**src/rtl/gpio_pkg.sv**
```systemverilog
// gpio_pkg: shared pin width and register offsets for the GPIO input capture block.
package gpio_pkg;
    localparam int         GPIO_W       = 8;
    localparam logic [7:0] GPIO_IN_DATA = 8'h00;
    localparam logic [7:0] GPIO_RISE_EN = 8'h04;
    localparam logic [7:0] GPIO_FALL_EN = 8'h08;
    localparam logic [7:0] GPIO_STATUS  = 8'h0C;
    localparam logic [7:0] GPIO_IRQ_EN  = 8'h10;
endpackage

```
**src/rtl/gpio_debounce.sv**
```systemverilog
// gpio_debounce: one-bit filter; the output follows the input only after it has
// differed for DEBOUNCE_CYCLES consecutive cycles.
module gpio_debounce #(
    parameter int DEBOUNCE_CYCLES = 4
) (
    input  logic clk,
    input  logic rst_n,
    input  logic i_d,
    output logic o_q
);
    logic [7:0] r_cnt;
    logic       r_q;
    always_ff @(posedge clk or negedge rst_n) begin
        if (!rst_n) begin
            r_cnt <= '0;
            r_q   <= 1'b0;
        end else if (i_d == r_q) begin
            r_cnt <= '0;
        end else if (r_cnt == 8'(DEBOUNCE_CYCLES - 1)) begin
            r_cnt <= '0;
            r_q   <= i_d;
        end else begin
            r_cnt <= r_cnt + 8'd1;
        end
    end
    assign o_q = r_q;
endmodule

```
**src/rtl/gpio_in_capture.sv**
```systemverilog
// gpio_in_capture: synchronised GPIO inputs with edge-detect status (W1C) and level irq.
// Define GPIO_DEBOUNCE_EN to insert a per-pin debounce filter after the synchronizer.
module gpio_in_capture
    import gpio_pkg::*;
#(
    parameter int DEBOUNCE_CYCLES = 4
) (
    input  logic              clk,
    input  logic              rst_n,
    input  logic              wr_en,
    input  logic [31:0]       addr,
    input  logic [31:0]       wr_data,
    output logic [31:0]       rd_data,
    input  logic [GPIO_W-1:0] gpio_in,
    output logic              irq
);
    logic [GPIO_W-1:0] r_sync1, r_sync2, r_prev;
    logic [GPIO_W-1:0] r_rise_en, r_fall_en, r_status, r_irq_en;
    logic [GPIO_W-1:0] w_filt, w_set, w_clr;
    logic [7:0]        w_addr;
    logic              w_unused;

    assign w_addr   = addr[7:0];
    assign w_unused = &{1'b0, addr[31:8], wr_data[31:GPIO_W], DEBOUNCE_CYCLES != 0};

`ifdef GPIO_DEBOUNCE_EN
    for (genvar i = 0; i < GPIO_W; i++) begin : g_db
        gpio_debounce #(.DEBOUNCE_CYCLES(DEBOUNCE_CYCLES)) u_db (
            .clk  (clk),
            .rst_n(rst_n),
            .i_d  (r_sync2[i]),
            .o_q  (w_filt[i])
        );
    end
`else
    assign w_filt = r_sync2;
`endif

    // Set wins over a same-cycle W1C because it is OR-ed in after the clear mask.
    assign w_set = (r_rise_en & w_filt & ~r_prev) | (r_fall_en & ~w_filt & r_prev);
    assign w_clr = (wr_en && w_addr == GPIO_STATUS) ? wr_data[GPIO_W-1:0] : '0;

    always_ff @(posedge clk or negedge rst_n) begin
        if (!rst_n) begin
            r_sync1   <= '0;
            r_sync2   <= '0;
            r_prev    <= '0;
            r_rise_en <= '0;
            r_fall_en <= '0;
            r_status  <= '0;
            r_irq_en  <= '0;
        end else begin
            r_sync1  <= gpio_in;
            r_sync2  <= r_sync1;
            r_prev   <= w_filt;
            r_status <= (r_status & ~w_clr) | w_set;
            if (wr_en && w_addr == GPIO_RISE_EN) r_rise_en <= wr_data[GPIO_W-1:0];
            if (wr_en && w_addr == GPIO_FALL_EN) r_fall_en <= wr_data[GPIO_W-1:0];
            if (wr_en && w_addr == GPIO_IRQ_EN)  r_irq_en  <= wr_data[GPIO_W-1:0];
        end
    end

    always_comb begin
        rd_data = {24'b0,
                   w_addr == GPIO_IN_DATA ? w_filt    :
                   w_addr == GPIO_RISE_EN ? r_rise_en :
                   w_addr == GPIO_FALL_EN ? r_fall_en :
                   w_addr == GPIO_STATUS  ? r_status  :
                   w_addr == GPIO_IRQ_EN  ? r_irq_en  : 8'h00};
    end

    assign irq = |(r_status & r_irq_en);
endmodule

```
**config.mk**
```make
export PLATFORM = asap7
export DESIGN_NAME = gpio_in_capture
export DESIGN_NICKNAME = d
export VERILOG_FILES = /design/src/rtl/gpio_pkg.sv /design/src/rtl/gpio_debounce.sv /design/src/rtl/gpio_in_capture.sv
export SDC_FILE = /design/constraint.sdc
export NUM_CORES = 1
export LEC_CHECK = 0
export CORE_MARGIN = 1
export CORE_UTILIZATION = 35
export CORNER = BC
export CTS_CLUSTER_SIZE = 10
export DETAILED_ROUTE_END_ITERATION = 10
export DONT_BUFFER_PORTS = 1
export GPL_ROUTABILITY_DRIVEN = 0
export PLACE_DENSITY_LB_ADDON = 0.08
export SETUP_SLACK_MARGIN = 15.0
export SLEW_MARGIN = 20
export SYNTH_ARGS = -nofsm -noshare
export SYNTH_HDL_FRONTEND = slang
export SYNTH_SLANG_ARGS = --single-unit
```
**constraint.sdc**
```tcl
# times in ps, capacitances in fF
create_clock -name clk -period 380 [get_ports clk]
set_input_delay 57 -clock clk [delete_from_list [all_inputs] [get_ports clk]]
set_output_delay 57 -clock clk [all_outputs]
set_load 0.5 [all_outputs]
```
**asap7_excerpts/config.mk**
```make
# Some lines of asap7/config.mk
# A value set with ?= is a default, which the design's own settings replace.
export DONT_USE_CELLS          = *x1p*_ASAP7* *xp*_ASAP7*
export DONT_USE_CELLS          += SDF* ICG*
export IO_PLACER_H             ?= M4
export IO_PLACER_V             ?= M5
export PLACE_DENSITY ?= 0.60
export MIN_ROUTING_LAYER       ?= M2
export MIN_CLK_ROUTING_LAYER   ?= M4
export MAX_ROUTING_LAYER       ?= M7
```
**asap7_excerpts/tech.lef**
```lef
# Some lines of asap7/lef/asap7_tech_1x_201209.lef
LAYER M1
  TYPE ROUTING ;
  DIRECTION VERTICAL ;
  PITCH 0.036 ;
  WIDTH 0.018 ;
END M1
LAYER M2
  TYPE ROUTING ;
  DIRECTION HORIZONTAL ;
  WIDTH 0.018 ;
  PITCH 0.045 0.036 ;
END M2
LAYER M3
  TYPE ROUTING ;
  DIRECTION VERTICAL ;
  PITCH 0.036 ;
  WIDTH 0.018 ;
END M3
LAYER M4
  TYPE ROUTING ;
  DIRECTION HORIZONTAL ;
  PITCH 0.048 ;
  WIDTH 0.024 ;
END M4
LAYER M5
  TYPE ROUTING ;
  DIRECTION VERTICAL ;
  PITCH 0.048 ;
  WIDTH 0.024 ;
END M5
LAYER M6
  TYPE ROUTING ;
  DIRECTION HORIZONTAL ;
  PITCH 0.064 ;
  WIDTH 0.032 ;
END M6
LAYER M7
  TYPE ROUTING ;
  DIRECTION VERTICAL ;
  PITCH 0.064 ;
  WIDTH 0.032 ;
  TYPE ROUTING ;
  DIRECTION VERTICAL ;
END M7
# Some lines of asap7/lef/asap7sc7p5t_28_R_1x_220121a.lef
SITE asap7sc7p5t
  CLASS CORE ;
  SIZE 0.054 BY 0.270 ;
END asap7sc7p5t
```
**asap7_excerpts/setRC.tcl**
```tcl
# Some lines of asap7/setRC.tcl
# Resistance in kohm and capacitance in fF, per um of wire. Final timing uses extracted values instead.
set_layer_rc -layer M2 -resistance 4.62311E-02 -capacitance 1.84542E-01
set_layer_rc -layer M3 -resistance 3.63251E-02 -capacitance 1.53955E-01
set_layer_rc -layer M4 -resistance 2.03083E-02 -capacitance 1.89434E-01
set_layer_rc -layer M5 -resistance 1.93005E-02 -capacitance 1.71593E-01
set_layer_rc -layer M6 -resistance 1.18619E-02 -capacitance 1.76146E-01
set_layer_rc -layer M7 -resistance 1.25311E-02 -capacitance 1.47030E-01
set_wire_rc -signal -resistance 3.23151E-02 -capacitance 1.73323E-01
set_wire_rc -clock -resistance 5.13971E-02 -capacitance 1.44549E-01
```
**asap7_excerpts/cells.lib**
```liberty
/* An excerpt, not the whole library; the values are those that the flow read. Cells: for some kinds
   of gate, the type with the most total area after synthesis. Some cells of the worst setup path
   after layout are included. Delay tables are given for some arcs of that path. Units and nominal
   conditions, the same in each file, are given once. Other cells, attributes and tables are
   omitted. */
/* asap7/lib/NLDM/asap7sc7p5t_AO_RVT_FF_nldm_211120.lib.gz */
library (asap7sc7p5t_AO_RVT_FF_nldm_211120) {
  delay_model : table_lookup;
  capacitive_load_unit (1,ff);
  leakage_power_unit : "1pW";
  time_unit : "1ps";
  voltage_unit : "1V";
  nom_temperature : 0;
  nom_voltage : 0.77;
  operating_conditions (PVT_0P77V_0C) {
    process : 1;
    temperature : 0;
    voltage : 0.77;
  }
  cell (AO21x1_ASAP7_75t_R) {
    area : 0.08748;
    leakage_power () {
      value : 82.0151;
    }
    pin (Y) {
      direction : output;
      function : "(A1 * A2) + (B)";
      max_capacitance : 46.08;
    }
    pin (A1) {
      direction : input;
      capacitance : 0.620008;
    }
    pin (A2) {
      direction : input;
      capacitance : 0.634173;
    }
    pin (B) {
      direction : input;
      capacitance : 0.634463;
    }
  }
}
/* asap7/lib/NLDM/asap7sc7p5t_INVBUF_RVT_FF_nldm_220122.lib.gz */
library (asap7sc7p5t_INVBUF_RVT_FF_nldm_211120) {
  cell (BUFx2_ASAP7_75t_R) {
    area : 0.0729;
    leakage_power () {
      value : 86.9786;
    }
    pin (Y) {
      direction : output;
      function : "A";
      max_capacitance : 92.16;
    }
    pin (A) {
      direction : input;
      capacitance : 0.577042;
    }
  }
  cell (INVx1_ASAP7_75t_R) {
    area : 0.04374;
    leakage_power () {
      value : 32.6162;
    }
    pin (Y) {
      direction : output;
      function : "!A";
      max_capacitance : 46.08;
    }
    pin (A) {
      direction : input;
      capacitance : 0.683716;
    }
  }
}
/* asap7/lib/NLDM/asap7sc7p5t_SIMPLE_RVT_FF_nldm_211120.lib.gz */
library (asap7sc7p5t_SIMPLE_RVT_FF_nldm_250407) {
  lu_table_template (delay_template_7x7) {
    variable_1 : input_net_transition;
    variable_2 : total_output_net_capacitance;
  }
  cell (NAND2x1_ASAP7_75t_R) {
    area : 0.08748;
    pin (Y) {
      direction : output;
      function : "(!A) + (!B)";
      max_capacitance : 46.08;
      timing () {
        related_pin : "A";
        timing_sense : negative_unate;
        timing_type : combinational;
        cell_fall (delay_template_7x7) {
          index_1 ("5, 10, 20, 40, 80, 160, 320");
          index_2 ("0.72, 1.44, 2.88, 5.76, 11.52, 23.04, 46.08");
          values ( \
            "5.66927, 7.16922, 10.1039, 15.9125, 27.5107, 50.6501, 96.9405", \
            "6.52672, 8.19198, 11.166, 17.006, 28.6087, 51.7564, 98.1068", \
            "7.63134, 9.55224, 12.9468, 19.0134, 30.6546, 53.8143, 100.117", \
            "8.94421, 11.3913, 15.4823, 22.4075, 34.6387, 57.8623, 104.193", \
            "9.953, 13.2663, 18.6856, 27.2252, 41.2865, 65.868, 112.31", \
            "9.6086, 14.2916, 21.6946, 33.1222, 50.7565, 79.1378, 128.274", \
            "6.20106, 12.6839, 22.9249, 38.5928, 61.92, 97.5273, 154.559" \
          );
        }
      }
    }
    pin (A) {
      direction : input;
      capacitance : 1.07898;
    }
    pin (B) {
      direction : input;
      capacitance : 1.08055;
    }
  }
}
/* asap7/lib/NLDM/asap7sc7p5t_SEQ_RVT_FF_nldm_220123.lib */
library (asap7sc7p5t_SEQ_RVT_FF_nldm_220123) {
  lu_table_template (delay_template_7x7) {
    variable_1 : input_net_transition;
    variable_2 : total_output_net_capacitance;
  }
  cell (DFFASRHQNx1_ASAP7_75t_R) {
    area : 0.37908;
    leakage_power () {
      value : 190.671;
    }
    pin (QN) {
      direction : output;
      function : "IQN";
      max_capacitance : 46.08;
      timing () {
        related_pin : "CLK";
        timing_sense : non_unate;
        timing_type : rising_edge;
        cell_rise (delay_template_7x7) {
          index_1 ("5, 10, 20, 40, 80, 160, 320");
          index_2 ("0.72, 1.44, 2.88, 5.76, 11.52, 23.04, 46.08");
          values ( \
            "36.9439, 40.4758, 46.3054, 55.9834, 72.4464, 103.23, 163.707", \
            "38.459, 42.001, 47.8334, 57.5094, 74.0094, 104.727, 165.441", \
            "41.1668, 44.7092, 50.5411, 60.2201, 76.7139, 107.432, 168.159", \
            "45.1073, 48.6359, 54.4694, 64.1477, 80.6348, 111.372, 172.001", \
            "50.24, 53.786, 59.6159, 69.2883, 85.7843, 116.456, 177.253", \
            "56.9003, 60.432, 66.263, 75.9417, 92.3965, 123.158, 183.723", \
            "64.9872, 68.507, 74.3301, 83.9773, 100.474, 131.281, 191.669" \
          );
        }
      }
    }
    pin (CLK) {
      direction : input;
      capacitance : 0.503152;
    }
    pin (D) {
      direction : input;
      capacitance : 0.623429;
    }
    pin (RESETN) {
      direction : input;
      capacitance : 0.802909;
    }
    pin (SETN) {
      direction : input;
      capacitance : 1.16446;
    }
    ff (IQN,IQNN) {
      clear : "!SETN";
      clocked_on : "CLK";
      next_state : "!D";
      preset : "!RESETN";
    }
  }
}
```
# Cells and area after synthesis, for the excerpt's cell types
[synth_cells_by_type]
columns = ["cell_type", "count", "total_area_um2"]
rows = [
  ["DFFASRHQNx1", 56, 21.228],
  ["AO21x1", 24, 2.100],
  ["BUFx2", 27, 1.968],
  ["INVx1", 40, 1.750],
  ["NAND2x1", 15, 1.312],
  ["types not in the excerpt (28)", 107, 12.203],
  ["all cells", 269, 40.562],
]

# Cell delays on the worst setup path of the routed design
# Loads are pin plus wire capacitance. Wire resistance can move a delay away from a plain table lookup.
[layout_path_start]
kind = "flip-flop to output port"
launch_clk_at_ps = 44.9
[layout_path_arcs]
columns = ["cell_type", "arc", "edge_in_out", "wire_delay_in_ps", "in_slew_ps", "fanout", "load_cap_fF", "cell_delay_ps", "out_arrival_ps"]
rows = [
  ["DFFASRHQNx1", "CLK to QN", "rise to rise", 0.0, 22.7, 3, 3.26, 52.0, 97.0],
  ["AO21x1", "A2 to Y", "rise to rise", 0.7, 30.4, 1, 1.23, 19.0, 116.6],
  ["NAND2x1", "A to Y", "rise to fall", 0.1, 11.1, 1, 0.57, 6.3, 123.0],
  ["AO32x1", "B1 to Y", "fall to fall", 0.0, 6.6, 1, 0.80, 21.1, 144.2],
  ["AO32x1", "B2 to Y", "fall to fall", 0.1, 9.6, 1, 0.79, 22.5, 166.7],
]
[layout_path_end]
arrival_ps = 166.8
required_time_ps = 323.0
setup_slack_ps = 156.2

==> metrics.yaml <==
ir_worst_vdd_uv: 2360
r2r_slack_ps: 272
pwr-share-seq_pct: 53.3
fin_nets: 406
cts_made_buffers: 5
wl_per_cell_um: 2.00
cp-end-kind: "output pin"
min_period_over_period_pct: 58.9
hold_class: "primary input to register"
die_h_um: 12.8
postRouteAntennaNets: 0
most-common-layout-cells: "56 x DFFASRHQNx1, 56 x TIEHIx1, 40 x INVx1, 24 x AO21x1, 24 x TIELOx1"
finalSetupViolCount: 0
cap_viol_max_count: 0
die_w_um: 12.8
crit_arrival_ps: 167
clk_pin_slew_ps: 23
cts_tree: "done"
worst_pin_slew_ps: 196
first_iter_violations: 74
ys_seq_area_share_pct: 52.3
wl_um: 820
grt_setup_unrepaired: "false"
syn_area_per_cell_um2: 0.151
dpl.hpwl_um: 562
cts_resized: 0
ys_ff_latch: 56
endpoint: "rd_data[7]"
cts_root_buf: "BUFx4"
coreArea_um2: 113
combPwrFrac_pct: 11.3
fin_crit_ps: 224
drt-m2-wl_um: 332
intPower_mw: 0.252
start_kind: "register"
synthFlopType: "DFFASRHQNx1"
routed.top_layer: "M5"
relSlewSlack_pct: 38.7
cts_sinks: 56
insertion_delay_ps: 44
syn_to_final_growth_pct: 11.2
hold_slack_ps: 8.65
route.m3.wl_um: 395
gr-total-overflow: 0
netlist_area_um2: 40.6
num_vias: 2515
cp_max_fo: 3
r2r-start: "r_sync2[6]"
htreeDepth: 2
hold_viol: 0
r2r-end: "r_status[6]"
setup-tns-final_ps: 0
finalMaxSlewViolations: 0
clock_skew_ps: 2.54
total_leakage_power_nw: 20.6
status: "complete, no violations"
synth_cell_types: 33
crit_type: "register to output pin"
postCtsSetupBuffers: 0
cts_buffer_depth: 2
port_buffers: 0
fmax_mhz: 4470
grt_max_degree: 57
drive_above_1_share_pct: 17.2
n_antenna_cell: 0
p_sw_mw: 0.0993
start_util_pct: 36.0
power_switching_share_pct: 28.2
reg2regPathDepth: 3
drc: 0
postSynthCellCount: 269
grt_pass1_wl_um: 1250
vias_per_cell: 6.15
clkPwrFrac_pct: 35.4
synth_warnings: 1
pwr_density_cell_mw_per_mm2: 7790
die-area_um2: 163
synth-async-reset-ratio_pct: 100
required_ps: 323
wl_m4_um: 61
grt_pass1_vias: 2278
grt_usage_pct: 6.24
firstDrtPassIters: 3
rows: 39
pin_count: 108
timing.critical_path.from: "r_status[7]"
registers in the layout, indices dropped and copies added (netlist names):
signal	count
r_sync1	8
r_irq_en	8
r_sync2	8
r_status	8
r_fall_en	8
r_rise_en	8
r_prev	8
kinds of logic after synthesis:
logic type             synth area share, %
AOI/OAI and AO/OA                     16.2
buffers and inverters                 10.8
DFF                                   52.3
other                                0.216
and+or+nand+nor                       20.4
per-stage QoR:
step | util (%) | area, um^2 | worst slack, ps | std cells | total power, mW
after global routing | 40.1 | 45.1 | 150 | 409 | 0.365
after floorplan | - | 44.0 | 161 | 347 | 0.232
after CTS | 40.1 | 45.1 | 154 | 409 | 0.355
final | 40.1 | 45.1 | 156 | 409 | 0.352
after detailed placement | 38.7 | 43.6 | 162 | 393 | 0.226
after global placement | 38.7 | 43.6 | 161 | 393 | 0.225
how the worst min path moves through the flow:
| stage | startpoint | end | slack (ps) | depth (start not counted) |
|---|---|---|---|---|
| after CTS | gpio_in[2] | r_sync1[2] | 8 | 1 |
| after floorplan | r_sync1[0] | r_sync2[0] | 31 | 1 |
| after global routing | gpio_in[6] | r_sync1[6] | 5 | 1 |
| final | gpio_in[2] | r_sync1[2] | 9 | 1 |
| after global placement | r_sync1[6] | r_sync2[6] | 31 | 1 |
| after detailed placement | r_sync1[6] | r_sync2[6] | 31 | 1 |
per-layer routing:
layer,global-route usage [%],up-vias
M1,-,910
M2,14.3,1446
M3,12.1,121
M4,2.23,38
M5,1.96,0
M6,0,0
M7,0,-
cell usage after synthesis (2+ instances only):
cell	instances	area share [%]
AO222x2	6	2.6
BUFx6f	4	1.4
NOR2x1	11	2.4
OR3x2	7	1.8
AO32x1	2	0.58
AO22x1	2	0.65
OR4x1	3	0.75
AND3x1	15	3.2
NAND2x1	15	3.2
OAI21x1	2	0.58
OAI22x1	2	0.72
OA21x2	12	3.0
DFFASRHQNx1	56	52
BUFx2	27	4.9
OR3x1	4	0.86
AND2x2	7	1.5
AOI21x1	7	2.0
NOR3x1	8	3.2
OR2x2	3	0.65
AO21x1	24	5.2
INVx1	40	4.3
power groups by stage:
stage               logic [mW]  registers (mW)  clock network (mW)
floorplan               0.0401           0.192                   0
global placement        0.0329           0.193                   0
detailed placement      0.0331           0.193                   0
CTS                     0.0397           0.188               0.128
global route            0.0427           0.188               0.134
finish                  0.0397           0.187               0.124
worst max-delay path, cell delays in order, from the launching register on:
cell and delay (ps):
DFFASRHQNx1 52, AO21x1 19, NAND2x1 6, AO32x1 21
AO32x1 22
layout make-up:
type / instances / area, um^2
fill: 609 / 67.5
inverter: 40 / 1.75
tie: 80 / 3.50
tap: 78 / 2.27
sequential: 56 / 21.2
timing repair buffer: 9 / 0.656
multi-input combinational: 139 / 14.9
clock buffer: 7 / 0.860
what timing repair did:
action                                  CTS  global route
endpoints found under the hold margin    64             0
hold buffers                              9             0
endpoints found under the setup margin    0             0
Power figures use the tool's default switching activity.
